This design was run with a modified .lib file in place of the original IHP SG13G2 PDK's. Gate delays, capacitances and power were changed (see the excerpt below), so these are not the results of the original IHP SG13G2. The PDK's .lef, .gds and wire RC files are unchanged.

===== config.mk =====
export PLATFORM = ihp-sg13g2
export DESIGN_NAME = tqv_peri_initiator
export DESIGN_NICKNAME = d
export VERILOG_FILES = /design/src/rtl/tqv_peri_pkg.sv /design/src/rtl/tqv_peri_init_timer.sv /design/src/rtl/tqv_peri_initiator.sv
export SDC_FILE = /design/constraint.sdc
export NUM_CORES = 1
export LEC_CHECK = 0
export ABC_AREA = 1
export BUFFER_PORTS_ARGS = -buffer_cell sg13g2_buf_4
export CAP_MARGIN = 20
export CORE_MARGIN = 24
export CORE_UTILIZATION = 50
export DETAILED_ROUTE_END_ITERATION = 8
export HOLD_SLACK_MARGIN = 0.1
export LIB_FILES = /design/modified/sg13g2_stdcell_typ_1p20V_25C.lib
export PLACE_DENSITY = 0.78
export SLEW_MARGIN = 20
export SYNTH_ARGS = -nofsm -noshare
export SYNTH_HDL_FRONTEND = slang
export SYNTH_SLANG_ARGS = --single-unit

===== constraint.sdc =====
create_clock -name clk -period 1.7 [get_ports clk]
set_clock_uncertainty 0.2 [all_clocks]
set_input_delay 0 -clock clk [delete_from_list [all_inputs] [get_ports clk]]
set_output_delay 0 -clock clk [all_outputs]
set_load 0.1 [all_outputs]

===== src/rtl/tqv_peri_pkg.sv =====
// Shared types and constants for the TinyQV peripheral bus initiator.
// Size codes, FSM state encoding, request payload and the size-to-mask helper.
package tqv_peri_pkg;

  localparam int unsigned ADDR_W = 11;
  localparam int unsigned DATA_W = 32;
  localparam int unsigned SIZE_W = 2;

  localparam logic [SIZE_W-1:0] SIZE_8    = 2'b00;
  localparam logic [SIZE_W-1:0] SIZE_16   = 2'b01;
  localparam logic [SIZE_W-1:0] SIZE_32   = 2'b10;
  localparam logic [SIZE_W-1:0] SIZE_NONE = 2'b11;

  typedef enum logic [2:0] {
    ST_IDLE,
    ST_WRITE,
    ST_RD_WAIT,
    ST_RD_DONE,
    ST_RESP
  } state_t;

  typedef struct packed {
    logic              write;
    logic [SIZE_W-1:0] size;
    logic [ADDR_W-1:0] addr;
    logic [DATA_W-1:0] wdata;
  } req_t;

  // Mask of meaningful data bits for a transfer size; SIZE_NONE yields no bits.
  function automatic logic [DATA_W-1:0] size_mask(input logic [SIZE_W-1:0] size);
    logic [DATA_W-1:0] m;
    m = '0;
    case (size)
      SIZE_8:  m = 32'h0000_00FF;
      SIZE_16: m = 32'h0000_FFFF;
      SIZE_32: m = 32'hFFFF_FFFF;
      default: m = '0;
    endcase
    return m;
  endfunction

endpackage


===== src/rtl/tqv_peri_init_timer.sv =====
// Read-wait timeout counter: cleared on request accept, counts while enabled.
// Expired is asserted during the TIMEOUT_CYCLES-th enabled cycle; constant 0 when TIMEOUT_CYCLES==0.
module tqv_peri_init_timer #(
  parameter int unsigned TIMEOUT_CYCLES = 255,
  parameter int unsigned TMO_W          = 8
) (
  input  logic clk,
  input  logic rst_n,
  input  logic i_clr,
  input  logic i_en,
  output logic o_expired_c
);

  generate
    if (TIMEOUT_CYCLES == 0) begin : g_off
      assign o_expired_c = 1'b0;
    end else begin : g_on
      logic [TMO_W-1:0] r_count;

      // r_count holds the number of enabled cycles already completed.
      always_ff @(posedge clk) begin
        if (!rst_n) begin
          r_count <= '0;
        end else if (i_clr) begin
          r_count <= '0;
        end else if (i_en && !o_expired_c) begin
          r_count <= r_count + TMO_W'(1);
        end
      end

      assign o_expired_c = i_en && (r_count >= TMO_W'(TIMEOUT_CYCLES - 1));
    end
  endgenerate

endmodule


===== src/rtl/tqv_peri_initiator.sv =====
// TinyQV peripheral bus initiator: one valid/ready request -> one bus transaction -> one response.
// Optional build macro TQV_INIT_ALIGN_CHECK_EN rejects misaligned 16b/32b requests without bus activity.
module tqv_peri_initiator
  import tqv_peri_pkg::*;
#(
  parameter int unsigned TIMEOUT_CYCLES = 255,
  parameter int unsigned TMO_W          = 8
) (
  input  logic              clk,
  input  logic              rst_n,
  input  logic              req_valid,
  output logic              req_ready,
  input  logic              req_write,
  input  logic [SIZE_W-1:0] req_size,
  input  logic [ADDR_W-1:0] req_addr,
  input  logic [DATA_W-1:0] req_wdata,
  output logic              rsp_valid,
  input  logic              rsp_ready,
  output logic [DATA_W-1:0] rsp_rdata,
  output logic              rsp_error,
  output logic [ADDR_W-1:0] bus_addr,
  output logic [DATA_W-1:0] bus_wdata,
  output logic [SIZE_W-1:0] bus_data_write_n,
  output logic [SIZE_W-1:0] bus_data_read_n,
  input  logic [DATA_W-1:0] bus_data_in,
  input  logic              bus_data_ready,
  output logic              bus_data_read_complete
);

  state_t            r_state;
  logic              r_req_ready;
  logic              r_rsp_valid;
  logic              r_rsp_error;
  logic [DATA_W-1:0] r_rsp_rdata;
  logic [ADDR_W-1:0] r_addr;
  logic [DATA_W-1:0] r_wdata;
  logic [SIZE_W-1:0] r_size;
  logic [SIZE_W-1:0] r_write_n;
  logic [SIZE_W-1:0] r_read_n;
  logic              r_complete;

  req_t              w_req;
  logic              w_accept;
  logic              w_misalign;
  logic              w_bad_req;
  logic              w_tmo_en;
  logic              w_expired;

  assign w_req = '{write: req_write, size: req_size, addr: req_addr, wdata: req_wdata};
  assign w_accept = req_valid && r_req_ready && (r_state == ST_IDLE);

`ifdef TQV_INIT_ALIGN_CHECK_EN
  assign w_misalign = ((w_req.size == SIZE_16) && w_req.addr[0]) ||
                      ((w_req.size == SIZE_32) && (w_req.addr[1:0] != 2'b00));
`else
  assign w_misalign = 1'b0;
`endif

  // Requests that are answered with an error and never reach the bus.
  assign w_bad_req = (w_req.size == SIZE_NONE) || w_misalign;

  assign w_tmo_en = (r_state == ST_RD_WAIT);

  tqv_peri_init_timer #(
    .TIMEOUT_CYCLES(TIMEOUT_CYCLES),
    .TMO_W         (TMO_W)
  ) u_timer (
    .clk        (clk),
    .rst_n      (rst_n),
    .i_clr      (w_accept),
    .i_en       (w_tmo_en),
    .o_expired_c(w_expired)
  );

  // Transaction FSM; every bus and response output is a register updated on the state change.
  always_ff @(posedge clk) begin
    if (!rst_n) begin
      r_state     <= ST_IDLE;
      r_req_ready <= 1'b1;
      r_rsp_valid <= 1'b0;
      r_rsp_error <= 1'b0;
      r_rsp_rdata <= '0;
      r_addr      <= '0;
      r_wdata     <= '0;
      r_size      <= SIZE_NONE;
      r_write_n   <= SIZE_NONE;
      r_read_n    <= SIZE_NONE;
      r_complete  <= 1'b0;
    end else begin
      r_complete <= 1'b0;
      case (r_state)
        ST_IDLE: begin
          if (w_accept) begin
            r_addr      <= w_req.addr;
            r_wdata     <= w_req.wdata;
            r_size      <= w_req.size;
            r_req_ready <= 1'b0;
            if (w_bad_req) begin
              r_state     <= ST_RESP;
              r_rsp_valid <= 1'b1;
              r_rsp_error <= 1'b1;
              r_rsp_rdata <= '0;
            end else if (w_req.write) begin
              r_state   <= ST_WRITE;
              r_write_n <= w_req.size;
            end else begin
              r_state  <= ST_RD_WAIT;
              r_read_n <= w_req.size;
            end
          end
        end

        ST_WRITE: begin
          r_write_n   <= SIZE_NONE;
          r_state     <= ST_RESP;
          r_rsp_valid <= 1'b1;
          r_rsp_error <= 1'b0;
          r_rsp_rdata <= '0;
        end

        // Ready has priority over a timeout landing in the same cycle.
        ST_RD_WAIT: begin
          if (bus_data_ready) begin
            r_rsp_rdata <= bus_data_in & size_mask(r_size);
            r_rsp_error <= 1'b0;
            r_read_n    <= SIZE_NONE;
            r_complete  <= 1'b1;
            r_state     <= ST_RD_DONE;
          end else if (w_expired) begin
            r_rsp_rdata <= '0;
            r_rsp_error <= 1'b1;
            r_read_n    <= SIZE_NONE;
            r_complete  <= 1'b1;
            r_state     <= ST_RD_DONE;
          end
        end

        ST_RD_DONE: begin
          r_rsp_valid <= 1'b1;
          r_state     <= ST_RESP;
        end

        ST_RESP: begin
          if (rsp_ready) begin
            r_rsp_valid <= 1'b0;
            r_rsp_error <= 1'b0;
            r_rsp_rdata <= '0;
            r_req_ready <= 1'b1;
            r_state     <= ST_IDLE;
          end
        end

        default: begin
          r_write_n   <= SIZE_NONE;
          r_read_n    <= SIZE_NONE;
          r_rsp_valid <= 1'b0;
          r_rsp_error <= 1'b0;
          r_rsp_rdata <= '0;
          r_req_ready <= 1'b1;
          r_state     <= ST_IDLE;
        end
      endcase
    end
  end

  assign req_ready              = r_req_ready;
  assign rsp_valid              = r_rsp_valid;
  assign rsp_rdata              = r_rsp_rdata;
  assign rsp_error              = r_rsp_error;
  assign bus_addr               = r_addr;
  assign bus_wdata              = r_wdata;
  assign bus_data_write_n       = r_write_n;
  assign bus_data_read_n        = r_read_n;
  assign bus_data_read_complete = r_complete;

endmodule


===== ihp-sg13g2_excerpts/config.mk =====
# Excerpt of ihp-sg13g2/config.mk
# A value set with ?= is a default, which the design's own settings replace.
export DONT_USE_CELLS += \
sg13g2_lgcp_1 \
sg13g2_sighold \
sg13g2_slgcp_1 \
sg13g2_dfrbp_2
export IO_PLACER_V ?= Metal2
export IO_PLACER_H ?= Metal3
export CORE_MARGIN ?= 17.5
export PLACE_DENSITY ?= 0.65
export MIN_ROUTING_LAYER    ?= Metal2
export MAX_ROUTING_LAYER    ?= Metal5

===== ihp-sg13g2_excerpts/tech.lef =====
# Excerpt of ihp-sg13g2/lef/sg13g2_tech.lef
LAYER Metal2
  TYPE ROUTING ;
  DIRECTION VERTICAL ;
  PITCH 0.48 ;
  WIDTH 0.20 ;
END Metal2
LAYER Metal3
  TYPE ROUTING ;
  DIRECTION HORIZONTAL ;
  PITCH 0.42 ;
  WIDTH 0.20 ;
END Metal3
LAYER Metal4
  TYPE ROUTING ;
  DIRECTION VERTICAL ;
  PITCH 0.48 ;
  WIDTH 0.20 ;
END Metal4
LAYER Metal5
  TYPE ROUTING ;
  DIRECTION HORIZONTAL ;
  PITCH 0.42 ;
  WIDTH 0.20 ;
END Metal5
# Excerpt of ihp-sg13g2/lef/sg13g2_stdcell.lef
SITE CoreSite
  CLASS CORE ;
  SIZE 0.48 BY 3.78 ;
END CoreSite

===== ihp-sg13g2_excerpts/setRC.tcl =====
# Excerpt of ihp-sg13g2/setRC.tcl
# kohm/um and pF/um, for estimates until the routed wires are extracted.
set_layer_rc -layer Metal2 -resistance 2.53519E-03 -capacitance 1.69121E-04
set_layer_rc -layer Metal3 -resistance 1.54329E-03 -capacitance 1.82832E-04
set_layer_rc -layer Metal4 -resistance 6.31424E-04 -capacitance 1.66454E-04
set_layer_rc -layer Metal5 -resistance 6.84051E-04 -capacitance 8.57431E-05
set_wire_rc -signal -resistance 2.07259E-03 -capacitance 1.73072E-04
set_wire_rc -clock -resistance 2.48603E-03 -capacitance 1.44812E-04

===== ihp-sg13g2_excerpts/modified/cells.lib =====
/* modified .lib: these are not the original PDK's values */
/* An excerpt, not the whole library; the values are the modified ones that the flow read. It holds,
   for a selection of cell families, the type with the most total area after synthesis of run 1.
   Some cells of the worst setup path after layout of run 1 are included. Some of that path's arcs
   have their delay table, with only the index points near the path's slews and loads. The other
   tables are samples, cut to their first index points. Everything else is left out. */
/* /design/modified/sg13g2_stdcell_typ_1p20V_25C.lib (modified) */
library (sg13g2_stdcell_typ_1p20V_25C) {
  delay_model : table_lookup;
  capacitive_load_unit (1,pf);
  leakage_power_unit : "1pW";
  time_unit : "1ns";
  voltage_unit : "1V";
  input_threshold_pct_fall : 50;
  input_threshold_pct_rise : 50;
  nom_voltage : 1.2;
  output_threshold_pct_fall : 50;
  output_threshold_pct_rise : 50;
  slew_lower_threshold_pct_fall : 20;
  slew_lower_threshold_pct_rise : 20;
  slew_upper_threshold_pct_fall : 80;
  slew_upper_threshold_pct_rise : 80;
  power_lut_template (POWER_7x7ds1) {
    variable_1 : input_transition_time;
    variable_2 : total_output_net_capacitance;
  }
  lu_table_template (TIMING_DELAY_7x7ds1) {
    variable_1 : input_net_transition;
    variable_2 : total_output_net_capacitance;
  }
  power_lut_template (passive_POWER_7x1ds1) {
    variable_1 : input_transition_time;
  }
  cell (sg13g2_a21o_1) {
    area : 12.7008;
    cell_leakage_power : 289.682;
    pin (X) {
      direction : "output";
      function : "((A1*A2)+B1)";
      max_capacitance : 0.3;
      timing () {
        related_pin : "A1";
        timing_sense : positive_unate;
        timing_type : combinational;
        cell_rise (TIMING_DELAY_7x7ds1) {
          index_1 ("0.0186, 0.0966");
          index_2 ("0.001, 0.0234");
          values ( \
            "0.092884, 0.174179", \
            "0.134139, 0.215578" \
          );
        }
      }
    }
    pin (A1) {
      direction : "input";
      capacitance : 0.00244582;
    }
    pin (A2) {
      direction : "input";
      capacitance : 0.00252661;
    }
    pin (B1) {
      direction : "input";
      capacitance : 0.00236847;
    }
  }
  cell (sg13g2_and3_1) {
    area : 12.7008;
    cell_leakage_power : 287.458;
    pin (X) {
      direction : "output";
      function : "(A*B*C)";
      max_capacitance : 0.3;
      timing () {
        related_pin : "A";
        timing_sense : positive_unate;
        timing_type : combinational;
        cell_rise (TIMING_DELAY_7x7ds1) {
          index_1 ("0.0186, 0.0966");
          index_2 ("0.001, 0.0234, 0.039");
          values ( \
            "0.0764153, 0.140682, 0.17805", \
            "0.103445, 0.168145, 0.205759" \
          );
        }
      }
    }
    pin (A) {
      direction : "input";
      capacitance : 0.00220608;
    }
    pin (B) {
      direction : "input";
      capacitance : 0.00218754;
    }
    pin (C) {
      direction : "input";
      capacitance : 0.00219456;
    }
  }
  cell (sg13g2_buf_16) {
    area : 45.36;
    cell_leakage_power : 1981.11;
    pin (X) {
      direction : "output";
      function : "A";
      max_capacitance : 4.8;
    }
    pin (A) {
      direction : "input";
      capacitance : 0.0173909;
    }
  }
  cell (sg13g2_buf_2) {
    area : 9.072;
    pin (X) {
      direction : "output";
      function : "A";
      max_capacitance : 0.6;
      timing () {
        related_pin : "A";
        timing_sense : positive_unate;
        timing_type : combinational;
        cell_rise (TIMING_DELAY_7x7ds1) {
          index_1 ("0.0186, 0.0966, 0.174");
          index_2 ("0.001, 0.0468, 0.078");
          values ( \
            "0.0392478, 0.0883414, 0.118977", \
            "0.0654559, 0.115306, 0.145908", \
            "0.0824131, 0.1333, 0.163949" \
          );
        }
      }
    }
    pin (A) {
      direction : "input";
      capacitance : 0.00267165;
    }
  }
  cell (sg13g2_dfrbpq_1) {
    area : 48.9888;
    cell_leakage_power : 668.776;
    pin (Q) {
      direction : "output";
      function : "IQ";
      max_capacitance : 0.3;
      timing () {
        related_pin : "CLK";
        timing_sense : non_unate;
        timing_type : rising_edge;
        cell_fall (TIMING_DELAY_7x7ds1) {
          index_1 ("0.0186, 0.0966");
          index_2 ("0.001, 0.0234");
          values ( \
            "0.140399, 0.190297", \
            "0.174624, 0.224636" \
          );
        }
      }
    }
    pin (CLK) {
      direction : "input";
      capacitance : 0.00312974;
      internal_power () {
        rise_power (passive_POWER_7x1ds1) {
          index_1 ("0.0186, 0.0966");
          values ( \
            "0.00762229, 0.00735574" \
          );
        }
      }
    }
    pin (D) {
      direction : "input";
      capacitance : 0.00160417;
    }
    pin (RESET_B) {
      direction : "input";
      capacitance : 0.00574793;
    }
    ff (IQ,IQN) {
      clear : "RESET_B'";
      clocked_on : "CLK";
      next_state : "D";
    }
  }
  cell (sg13g2_inv_1) {
    area : 5.4432;
    cell_leakage_power : 134.197;
    pin (Y) {
      direction : "output";
      function : "!(A)";
      max_capacitance : 0.3;
      internal_power () {
        related_pin : "A";
        rise_power (POWER_7x7ds1) {
          index_1 ("0.0186, 0.0966, 0.174");
          index_2 ("0.001, 0.0234");
          values ( \
            "0.0012147, 0.00156202", \
            "0.00121434, 0.00136868", \
            "0.00136112, 0.00132412" \
          );
        }
      }
    }
    pin (A) {
      direction : "input";
      capacitance : 0.00260938;
    }
  }
  cell (sg13g2_inv_2) {
    area : 7.2576;
    pin (Y) {
      direction : "output";
      function : "!(A)";
      max_capacitance : 0.6;
      timing () {
        related_pin : "A";
        timing_sense : negative_unate;
        timing_type : combinational;
        cell_rise (TIMING_DELAY_7x7ds1) {
          index_1 ("0.0186, 0.0966");
          index_2 ("0.001, 0.0468, 0.078");
          values ( \
            "0.0134113, 0.0632266, 0.0956617", \
            "0.0252476, 0.095037, 0.128773" \
          );
        }
      }
    }
    pin (A) {
      direction : "input";
      capacitance : 0.00516414;
    }
  }
  cell (sg13g2_nand2_2) {
    area : 10.8864;
    cell_leakage_power : 195.926;
    pin (Y) {
      direction : "output";
      function : "!(A*B)";
      max_capacitance : 0.6;
      timing () {
        related_pin : "A";
        timing_sense : negative_unate;
        timing_type : combinational;
        cell_fall (TIMING_DELAY_7x7ds1) {
          index_1 ("0.0186, 0.0966");
          index_2 ("0.001, 0.0468, 0.078");
          values ( \
            "0.0224848, 0.104074, 0.157938", \
            "0.039418, 0.137607, 0.192125" \
          );
        }
      }
      internal_power () {
        related_pin : "B";
        rise_power (POWER_7x7ds1) {
          index_1 ("0.0186, 0.0966, 0.174");
          index_2 ("0.001, 0.0468, 0.078");
          values ( \
            "0.00218743, 0.00237651, 0.00234408", \
            "0.00202781, 0.00222082, 0.00224455", \
            "0.00217999, 0.00217797, 0.00220912" \
          );
        }
      }
    }
    pin (A) {
      direction : "input";
      capacitance : 0.00503246;
    }
    pin (B) {
      direction : "input";
      capacitance : 0.00514182;
    }
  }
  cell (sg13g2_nor2_2) {
    area : 10.8864;
    cell_leakage_power : 175.813;
    pin (Y) {
      direction : "output";
      function : "!(A+B)";
      max_capacitance : 0.3;
      timing () {
        related_pin : "A";
        timing_sense : negative_unate;
        timing_type : combinational;
        cell_rise (TIMING_DELAY_7x7ds1) {
          index_1 ("0.0186, 0.0966");
          index_2 ("0.001, 0.0234");
          values ( \
            "0.0445159, 0.120009", \
            "0.0708828, 0.154695" \
          );
        }
      }
    }
    pin (A) {
      direction : "input";
      capacitance : 0.00493282;
    }
    pin (B) {
      direction : "input";
      capacitance : 0.00476367;
    }
  }
  cell (sg13g2_o21ai_1) {
    area : 9.072;
    cell_leakage_power : 195.026;
    pin (Y) {
      direction : "output";
      function : "!((A1+A2)*B1)";
      max_capacitance : 0.3;
      timing () {
        related_pin : "A1";
        timing_sense : negative_unate;
        timing_type : combinational;
        cell_rise (TIMING_DELAY_7x7ds1) {
          index_1 ("0.0186, 0.0966, 0.174");
          index_2 ("0.001, 0.0234, 0.039");
          values ( \
            "0.0421101, 0.140885, 0.20852", \
            "0.0600694, 0.1613, 0.229113", \
            "0.0717469, 0.178772, 0.246833" \
          );
        }
      }
    }
    pin (A1) {
      direction : "input";
      capacitance : 0.00370871;
    }
    pin (A2) {
      direction : "input";
      capacitance : 0.00367466;
    }
    pin (B1) {
      direction : "input";
      capacitance : 0.00353059;
    }
  }
  cell (sg13g2_tiehi) {
    area : 7.2576;
    cell_leakage_power : 109.164;
    pin (L_HI) {
      direction : "output";
      function : "1";
    }
  }
  cell (sg13g2_xnor2_1) {
    area : 14.5152;
    cell_leakage_power : 317.47;
    pin (Y) {
      direction : "output";
      function : "!(A^B)";
      max_capacitance : 0.3;
      timing () {
        related_pin : "A";
        timing_sense : non_unate;
        timing_type : combinational;
        cell_rise (TIMING_DELAY_7x7ds1) {
          index_1 ("0.0186, 0.0966");
          index_2 ("0.001, 0.0234");
          values ( \
            "0.0353575, 0.12117", \
            "0.0532596, 0.142079" \
          );
        }
      }
    }
    pin (A) {
      direction : "input";
      capacitance : 0.00500339;
    }
    pin (B) {
      direction : "input";
      capacitance : 0.0045286;
    }
  }
}

Results with the modified .lib:
---- Cells and area after synthesis of run 1, for the excerpt's cell types ----
cells by type
  cell                           number  area of all instances (um^2)
  dfrbpq_1                       96      4,702.9
  nand2_2                        86      936.2
  inv_1                          92      500.8
  inv_2                          31      225.0
  o21ai_1                        21      190.5
  buf_16                         3       136.1
  buf_2                          10      90.7
  xnor2_1                        2       29.0
  nor2_2                         2       21.8
  a21o_1                         1       12.7
  and3_1                         1       12.7
  tiehi                          1       7.3
  types not in the excerpt (12)  261     2,387.8
  all cells                      607     9,253.4

---- Worst setup path after layout of run 1, arc by arc ----
Extracted parasitics: loads include the wires, and delays are computed at the effective capacitance, not at the whole load.
launch
  path kind ............................... reg-to-reg
  clock arrival at the launching flip-flop .. 0.2273 ns
arc by arc
  cell           arc     edge in and out  wire delay to the input (ns)  slew at the input (ns)  output load (pF)  cell delay (ns)
  dfrbpq_1       CLK->Q  rise->fall       0.0000                        0.0233                  0.0191            0.1825
  inv_1          A->Y    fall->rise       0.0003                        0.0604                  0.0192            0.0698
  nand3_1        B->Y    rise->fall       0.0004                        0.0683                  0.0080            0.0923
  buf_2          A->X    fall->fall       0.0001                        0.0737                  0.0317            0.0898
  nor2_2         A->Y    fall->rise       0.0003                        0.0429                  0.0170            0.1082
  buf_8          A->X    rise->rise       0.0004                        0.1039                  0.0534            0.0807
  buf_2          A->X    rise->rise       0.0030                        0.0296                  0.0403            0.0848
  nand2_1        A->Y    rise->fall       0.0002                        0.0636                  0.0052            0.0510
  dlygate4sd3_1  A->X    fall->fall       0.0001                        0.0388                  0.0086            0.2776
  nand2_2        B->Y    fall->rise       0.0001                        0.0370                  0.0080            0.0332
  nand2_2        A->Y    rise->fall       0.0001                        0.0261                  0.0085            0.0377
  inv_2          A->Y    fall->rise       0.0001                        0.0451                  0.0049            0.0222
  dlygate4sd3_1  A->X    rise->rise       0.0000                        0.0166                  0.0113            0.2657
at the end point
  arrival ................................. 1.6281 ns
  data required time ...................... 1.6221 ns
  path slack .............................. -0.0060 ns

Results with the modified .lib:
==> metrics, run 1 <==
Total GRT Usage=a little under an eighth; Seq. cell area=4703 um2; H-tree levels=4; area share of the largest cell type after synthesis=between 50 and 60%; largest family of logic cells by synthesized area=simple AND/OR/NAND/NOR gates; largest net degree at the start of global routing=17; failing checks=max-fanout violations, negative setup slack; Reg clk slew, reported paths=about 0.030 ns; Post-Syn Area=slightly above 9000 um2; most numerous cell in the Yosys netlist=dfrbpq_1; antenna violations before repair=0; # rows=35; GPL Wtd Cong=0.5724; Worst Setup End Kind=flop; TritonCTS Buffers=17; Mapped Avg Cell Area=~15 um2; Slowest-stage cell, CP=dlygate4sd3_1; Clk Tree Root Cell=buf_4; tapcell count=0; drt first pass iters=5; Layout Cells excl Fill=roughly 1200; initial drt markers=approximately 860; nets=roughly 1200; Die Wd=approximately 180 um; CP Buf/Inv Count=7; DRC errors left=0; dominant cells by area after synthesis=dfrbpq_1 51%, nand2_2 10%, nand2b_1 9.1%, nand3_1 7.2%, inv_1 5.4%; worst slack at placement=~0.25 ns; Post-Route Setup TNS=-0.01286 ns; status=finished with violations; Cells after Synth=607; Top-Level Pins=approximately 170; Total Power=between 8000 and 9000 uW; PnR worst setup slack=-0.006028 ns; post-DR vias/cell=a little under 6; Finished Core Util=93.34%; HPWL after detailed placement=roughly 16000 um; static leakage=approximately 0.45 uW; Worst Tran Pin Value=between 0.2 and 0.25 ns; Compound-Gate Fraction of Synth Area=under 10%; WP data arrival=between 1.5 and 2 ns; die area=roughly 34000 um2; Synth Warn #=1; Tmin final=1.706 ns; Antenna Cells=0; core area=17970 um2; max-cap violation count=0; Max clock buf depth=2; vias in the first global route=5750; Worst slew margin=approximately 92%; crit start category=flop; Top FF cell, synth=dfrbpq_1; vias=approximately 6700; worst path required time=1.62 ns; PD cells=535.2 nW/um2; Clock Latency Late Sink=about 0.23 ns; first-pass GRT wire length=about 43000 um; Layout area overhead=81.27%; CP Class=reg2reg; GR Overflow Total=0; Yosys cell types=24; peak supply drop=0.005680 V; Die Y=roughly 180 um; xor and xnor area share after synthesis=less than 1%; Slew Limit Fails=0; Inst Count DP=between 800 and 900; Synth area leader=dfrbpq_1; Setup Viol. Count Final=3; FILL cells=between 300 and 400; TritonCTS clock tree=done; fmax=586.2 MHz; Seq/Total Area, Yosys=around 51%; most frequent cells after synthesis=96 x dfrbpq_1, 93 x nand2b_1, 92 x inv_1; simple-gate share of the synthesized area=between 30% and 40%; fraction of layout cells with a size suffix above 1=27.06%; port bufs=about 170; worst hold path type=reg2reg; CP Max Fanout=8; fraction of the cycle the final worst path needs=100.4%; worst-path cell chain=inv_1, nand3_1, buf_2, nor2_2, buf_8, buf_2, nand2_1, dlygate4sd3_1, nand2_2, nand2_2, inv_2, dlygate4sd3_1; final WL=38290 um; routed len/inst=roughly 33 um; Initial Util=between 50% and 60%; Multi-input gate area=approximately 3400 um2; clock sinks=96; Final ANT Viol Nets=0; max-fanout violation count=1; multiplexer area fraction after synthesis=0%; Fin. Hold Viols=0; Crit path max-delay family=buffers and inverters; CP max stage delay=0.28 ns; flops & latches, synth=between 90 and 100
==> power by group <==
group / switching, uW / total (uW) / internal (uW)
Combinational: 3380 / 4840 / 1460
Clock: 651 / 1240 / 586
Sequential: 284 / 2900 / 2620
==> repair_timing <==
| action | CTS | global route |
|---|---|---|
| setup endpoints to repair | 0 | 37 |
| hold endpoints to repair | 96 | 64 |
| hold buffers | 182 | 72 |
| gates resized for setup | 0 | 4 |
| setup buffers | 0 | 7 |
==> per-layer routing <==
layer / wire (um) / GRT usage, % / vias to the layer above / share of wire, %
Metal5: 116 / 0 / - / 0.30
Metal4: 5248 / 1.316 / 18 / 14
Metal3: 13270 / 15.23 / 610 / 35
Metal2: 19660 / 31.35 / 3221 / 51
Metal1: - / - / 2886 / -
==> cell usage in the layout (no fill, tap or decap) <==
cell type and instances:
buf_4 166, nand2_1 60, o21ai_1 21, nand2b_1 93, inv_4 2, buf_1 38
buf_8 17, nand3b_1 8, tiehi 96, buf_2 4, dlygate4sd3_1 254, inv_1 92
nand2b_2 2, nor2_1 1, nor3_1 1, nand4_1 4, nand3_1 73, and3_1 1
dfrbpq_1 96, nand2_2 88, inv_2 31, a21o_1 1, xnor2_1 2, nor2_2 2
==> cell families after synthesis <==
logic type,after synthesis
and+or+nand+nor,333
buffers and inverters,153
DFF,96
AOI/OAI and AO/OA,22
xor gates and xnor gates,2
other,1
==> worst paths after layout <==
check | end | slack (ns) | depth (start not counted) | start
worst max-delay path | rsp_rdata[24] | -0.006 | 12 | r_state[0]
worst min-delay path | bus_data_read_n[1] | 0.09 | 2 | bus_data_read_n[1]
worst max register to register | rsp_rdata[24] | -0.006 | 12 | r_state[0]
worst min register to register | bus_data_read_n[1] | 0.09 | 2 | bus_data_read_n[1]
==> flip-flops by register name (all words and copies together), names as in the netlist, 2 cells and up <==
signal / cells
bus_addr: 11
bus_data_read_n: 2
bus_data_write_n: 2
bus_wdata: 32
r_size: 2
r_state: 3
rsp_rdata: 32
u_timer.g_on.r_count: 8
==> stage by stage <==
stage,hold WS (ns),instance area (um2)
2_1_floorplan,-0.1037,9943
3_3_place_gp,-0.04745,12160
3_5_place_dp,-0.03941,12160
4_1_cts,-0.2531,15520
5_1_grt,0.1046,16770
6_report,0.08657,16770
==> cell type report <==
type | count | share of cell area, %
inverters | 125 | 4.456
clock buffers | 17 | 2.336
multi-input cells | 357 | 20.01
tie cells | 96 | 4.154
flip-flops and latches | 96 | 28.04
repair buffers | 462 | 41.01
==> tightest hold or removal path, cell delays in order (launching register included) <==
cell	delay, ns
dfrbpq_1	0.17
nand2_1	0.03
nand3_1	0.05
Power figures use the tool's default switching activity.
==> run 2, diff against run 1 <==
--- a/config.mk
+++ b/config.mk
@@ -10,4 +10,3 @@
 export CAP_MARGIN = 20
-export CORE_MARGIN = 24
-export CORE_UTILIZATION = 50
+export CORE_UTILIZATION = 55
 export DETAILED_ROUTE_END_ITERATION = 8
@@ -15,3 +14,3 @@
 export LIB_FILES = /design/modified/sg13g2_stdcell_typ_1p20V_25C.lib
-export PLACE_DENSITY = 0.78
+export PLACE_DENSITY = 0.85
 export SLEW_MARGIN = 20
==> constraint.sdc (replaced) <==
create_clock -name clk -period 1.7 [get_ports clk]
set_clock_uncertainty 0.2 [all_clocks]
set_input_delay 0.34 -clock clk [delete_from_list [all_inputs] [get_ports clk]]
set_output_delay 0.34 -clock clk [all_outputs]
set_load 0.1 [all_outputs]
Results with the modified .lib:
==> run 2 against run 1 <==
  * The flow finishes with violations (max-fanout violations)
  * Utilization down 5.2 points
  * Sequential power fell by 2%
  * Critical path depth up 2
  * Count of clock-buffer cells in the layout unchanged
  * Via count decreased by 27%
  * Design area down 15%
  * Routed wire length is 41% lower
  * Die area shrank 20%
  * Cell count decreased by 14%
  * Critical endpoint is now rsp_rdata[14]
==> metrics, run 2 (same netlist as run 1, synthesis figures left out) <==
status=finished with violations; failing checks=max-fanout violations; CP Max Fanout=8 (unchanged); nets=1081 (-13%); Hold EP=u_timer.g_on.r_count[4]; WP data arrival=1.55 ns (-0.08 ns); fmax=615.6 MHz (+5.0%); worst path required time=1.62 ns (about the same); Reg2Reg Depth=13 (+1); clock sinks=96 (unchanged); Initial Util=57.45% (+6.0 points); initial drt markers=323 (-63%); TritonCTS clock tree=done; fraction of the cycle the final worst path needs=95.55% (-4.8 points); flop-to-flop setup slack=0.10 ns (+0.11 ns); peak supply drop=0.007427 V (+31%); Die Y=164.7 um (-11%); Antenna Cells=0 (unchanged); Worst Setup End Kind=flop; GPL Wtd Cong=0.5868 (+2.5%); HPWL after detailed placement=15840 um (-3.4%); core area=16110 um2 (-10%); GR Overflow Total=0 (unchanged); tapcell count=0 (unchanged); CP Buf/Inv Count=8 (+1); Die Wd=164.7 um (-11%); crit start category=input pin; post-DR vias/cell=4.937 (-15%); worst hold path type=reg2reg; antenna violations before repair=0 (unchanged); post-CTS sizing=0 (unchanged); Worst slew margin=92.50% (+0.97 points); vias=4917 (-27%); hold wc startpoint=u_timer.g_on.r_count[4]; Top-Level Pins=166 (unchanged); Final ANT Viol Nets=0 (unchanged); commonest non-fill, non-tap cells in the layout=166 x buf_4, 99 x dlygate4sd3_1, 96 x dfrbpq_1, 96 x tiehi, 93 x nand2b_1; largest net degree at the start of global routing=17 (unchanged); vias in the first global route=5086 (-12%); Reg clk slew, reported paths=0.02 ns (about the same); worst-path cell chain=dlygate4sd3_1, buf_4, nand2_1, inv_1, o21ai_1, inv_1, nand3_1, buf_2, buf_1, nand2_1, nand2_1, dlygate4sd3_1, nand2_1, inv_1; first-pass GRT wire length=35400 um (-18%); Clock Latency Late Sink=0.22 ns (about the same); FILL cells=494 (+35%); worst r2r src=r_state[1]; TritonCTS Buffers=17 (unchanged); DRC errors left=0 (unchanged); PD cells=564.5 nW/um2 (+5.5%); final WL=22740 um (-41%); Seq. cell area=4703 um2 (unchanged); drt first pass iters=5 (unchanged); CP max stage delay=0.26 ns (-0.02 ns); fraction of layout cells with a size suffix above 1=30.82% (+3.8 points); Clk Tree Root Cell=buf_4; max-fanout violation count=1 (unchanged); Layout Cells excl Fill=996 (-14%); FF-to-FF End=rsp_rdata[14]; Slowest-stage cell, CP=dlygate4sd3_1; Inst Count DP=874 (-0.11%); Crit path max-delay family=buffers and inverters; Worst Tran Pin Value=0.1881 ns (-0.02426 ns); Tmin final=1.624 ns (-0.08163 ns); max-cap violation count=0 (unchanged); Slew Limit Fails=0 (unchanged); Multi-input gate area=3349 um2 (-0.22%); die area=27130 um2 (-20%); Fin. Hold Viols=0 (unchanged); Hold Path Depth=4 (+2); Max clock buf depth=2 (unchanged); Total GRT Usage=11.53% (+0.065 points); # rows=33 (-5.7%); static leakage=0.4099 uW (-8.2%); cell mode on critical path=nand2_1; Setup Viol. Count Final=0 (-3); most common cell after layout, fill and taps aside=buf_4; Layout area overhead=53.47%; routed len/inst=22.83 um (-31%); H-tree levels=4 (unchanged); Finished Core Util=88.17% (-5.2 points); CP Class=in2reg; port bufs=165 (unchanged)
[run 2: worst register-to-register path, stage delays in order (launching register included)]
cell,delay (ns)
dfrbpq_1,0.19
nor2_2,0.14
nand3_1,0.14
o21ai_1,0.05
buf_2,0.07
inv_4,0.03
nand3_1,0.03
buf_2,0.09
buf_1,0.15
nand2_1,0.07
nand2_1,0.03
dlygate4sd3_1,0.25
nand2_1,0.03
inv_1,0.02
[run 2: power breakdown]
group	total, uW	internal (uW)	switching [uW]
Combinational	4030	1070	2960
Sequential	2830	2620	218
Clock	1150	585	568
[run 2: layout make-up]
class                   instances  area share (%)
flip-flops and latches         96           33.12
clock buffers                  17           2.760
multi-input cells             357           23.59
repair buffers                305           30.37
inverters                     125           5.264
tie cells                      96           4.906
[run 2: per-layer routing]
layer / global-route usage (%) / wire (um) / up-vias
Metal3: 15.20 / 8505 / 184
Metal5: 0 / 9 / -
Metal4: 0.3718 / 1058 / 2
Metal1: - / - / 2569
Metal2: 32.57 / 13160 / 2162
[run 2: timing repair]
| action | 4_1_cts | 5_1_grt |
|---|---|---|
| hold buffers | 99 | 0 |
| hold endpoints to repair | 82 | 0 |
| endpoints found under the setup margin | 0 | 15 |
| setup buffers | 0 | 6 |
[run 2: how the worst max path moves through the flow]
stage | startpoint | endpoint | slack (ns) | cells after the start
detailed placement | r_state[2] | rsp_rdata[25] | 0.31 | 11
CTS | r_state[2] | rsp_rdata[0] | 0.06 | 12
global placement | req_valid | bus_wdata[3] | 0.36 | 9
finish | req_size[0] | rsp_rdata[14] | 0.08 | 14
global route | r_state[1] | bus_wdata[20] | -0.001 | 10
floorplan | req_ready | rsp_rdata[20] | 0.41 | 11
[run 2: through the flow]
step	hold slack, ns	worst slack [ns]	power [uW]	cell area (um2)	setup TNS (ns)
2_1_floorplan	0.04338	0.4070	5740	9943	0
3_3_place_gp	0.05987	0.3614	6434	12150	0
3_5_place_dp	0.06239	0.3108	6551	12150	0
4_1_cts	0.1007	0.06040	7918	14160	0
5_1_grt	0.1104	-0.001045	8434	14200	-0.001045
6_report	0.08739	0.07560	8016	14200	0
==> run 3, diff against run 2 <==
- CORE_UTILIZATION: 55 -> 53
- PLACE_DENSITY: 0.85 -> 0.82
- clock period: 1.7 -> 1.5 ns (I/O delays scaled with it)
Results with the modified .lib:
==> run 3 against run 2 <==
  * The flow still finishes with violations (max-fanout violations)
  * Non-clock buffer count up 13
  * First-iteration DRC count down 17%
  * Global-route usage down 0.20 points
  * Die area up 3.0%
  * Utilization down 3.3 points
  * Setup slack worse by 0.056 ns
  * Largest power group unchanged
==> metrics, run 3 (same netlist as run 1, synthesis figures left out) <==
Clock Latency Late Sink=0.22 ns (about the same); worst path required time=1.42 ns (-0.20 ns); vias=4986 (+1.4%); failing checks=max-fanout violations; Total Power=9154 uW (+14%); FILL cells=561 (+14%); GR Overflow Total=0 (unchanged); Fin. Hold Viols=0 (unchanged); core area=16900 um2 (+4.9%); port bufs=165 (unchanged); most common cell after layout, fill and taps aside=buf_4; unrepaired setup endpoints after global routing=true; Tmin final=1.481 ns; max-cap violation count=0 (unchanged); tapcell count=0 (unchanged); cell mode on critical path=nand2_2; Metal3 wire len=8912 um (+4.8%); Metal2 wire length=13480 um (+2.4%); Inst Count DP=883 (+1.0%); clock sinks=96 (unchanged); Top-Level Pins=166 (unchanged); initial drt markers=267 (-17%); peak supply drop=0.01746 V (+140%); TritonCTS clock tree=done; hold_ws=0.09958 ns (+0.01219 ns); nets=1094 (+1.2%); PnR worst setup slack=0.01938 ns (-0.05622 ns); first-pass GRT wire length=36170 um (+2.2%); Slowest-stage cell, CP=dlygate4sd3_1; fmax=around 680 MHz; flop-to-flop setup slack=0.05 ns (-0.05 ns); CP Class=in2reg; Crit path max-delay family=buffers and inverters; commonest non-fill, non-tap cells in the layout=166 x buf_4, 101 x dlygate4sd3_1, 96 x dfrbpq_1, 96 x tiehi, 93 x nand2b_1; DRC errors left=0 (unchanged); crit start category=input pin; Initial Util=54.74% (-2.7 points); worst slack at placement=0.1874 ns (-0.1234 ns); Worst Tran Pin Value=0.2311 ns (+0.04295 ns); WP data arrival=1.40 ns (-0.15 ns); Metal4 WL post-DR=986 um (-6.8%); Worst Setup End Kind=flop; Final ANT Viol Nets=0 (unchanged); antenna violations before repair=0 (unchanged); status=finished with violations; Clk Tree Root Cell=buf_4; routed len/inst=23.20 um (+1.6%); post-DR vias/cell=4.942 (about the same); TritonCTS Buffers=17 (unchanged); CP Max Fanout=5 (-3); # rows=34 (+3.0%); drt first pass iters=5 (unchanged); worst hold path type=reg2reg; max-fanout violation count=1 (unchanged); Die Wd=167.1 um (+1.5%); CP Buf/Inv Count=8 (unchanged); Setup Viol. Count Final=0 (unchanged); Die Y=167.1 um (+1.5%); GPL Wtd Cong=0.5840 (-0.48%); largest net degree at the start of global routing=17 (unchanged); worst-path cell chain=dlygate4sd3_1, buf_4, nand2_1, inv_1, o21ai_1, inv_2, nand3_1, buf_2, buf_2, nand2_2, nand2_2, dlygate4sd3_1, nand2_2, inv_2; Max clock buf depth=2 (unchanged); vias in the first global route=5163 (+1.5%); Finished Core Util=84.85% (-3.3 points); Total GRT Usage=11.34% (-0.20 points); fraction of the cycle the final worst path needs=between 90% and 100%; Slew Limit Fails=0 (unchanged); CP max stage delay=0.27 ns (about the same); static leakage=0.4887 uW (+19%); Worst slew margin=90.78% (-1.7 points); PD cells=638.2 nW/um2 (+13%); Layout Cells excl Fill=1009 (+1.3%); H-tree levels=4 (unchanged); Reg clk slew, reported paths=0.02 ns (about the same); HPWL after detailed placement=15630 um (-1.3%); fraction of layout cells with a size suffix above 1=31.22% (+0.40 points); die area=27930 um2 (+3.0%); final WL=23410 um (+3.0%); Layout area overhead=55.00%; Antenna Cells=0 (unchanged)
## run 3: changes by cell type in the layout (fill, tap and decap cells not counted)
| cell | previous run | this run |
|---|---|---|
| buf_2 | 2 | 8 |
| buf_1 | 39 | 43 |
| dlygate4sd3_1 | 99 | 101 |
| buf_8 | 16 | 17 |
| inv_1 | 92 | 91 |
| inv_2 | 31 | 32 |
## run 3: repair_timing
| action | CTS | global route |
|---|---|---|
| gates resized for setup | 0 | 4 |
| hold buffers | 101 | 0 |
| setup buffers | 0 | 8 |
| hold endpoints to repair | 85 | 0 |
| setup endpoints to repair | 0 | 4 |
## run 3: worst paths after layout
kind                                 endpoint           from  cells after the start
worst max-delay path             rsp_rdata[8]    req_size[0]                     14
worst min register to register  bus_wdata[25]  bus_wdata[25]                      3
worst max register to register   rsp_rdata[8]     r_state[1]                     12
worst min-delay path            bus_wdata[25]  bus_wdata[25]                      3
## run 3: tightest hold or removal path, stage by stage, from the launching register on
cell	delay [ns]
dfrbpq_1	0.16
nand2b_1	0.06
nand3_1	0.03
inv_1	0.02
## run 3: power breakdown
group / internal (uW) / switching, uW
sequential: 2960 / 251
combinational: 1260 / 3370
clock: 663 / 647
total: 4890 / 4270
## run 3: stage by stage
stage	area [um2]	TNS [ns]
2_1_floorplan	9943	0
3_3_place_gp	12230	0
3_5_place_dp	12230	0
4_1_cts	14280	0
5_1_grt	14340	-0.2673
6_report	14340	0
## run 3: area by class of cell
class	instances	area [um2]	area share, %
Multi-Input combinational cell	357	3349	23.35
Sequential cell	96	4703	32.79
Inverter	125	749.3	5.225
Clock buffer	17	391.9	2.732
Timing Repair Buffer	318	4453	31.04
Tie cell	96	696.7	4.858
## run 3: layer usage
metal / vias to the layer above / track usage [%] / share of wire (%)
Metal3: 169 / 15.08 / 38
Metal4: 7 / 0.5398 / 4.2
Metal2: 2210 / 31.90 / 58
Metal5: - / 0 / 0.12
Metal1: 2600 / - / -
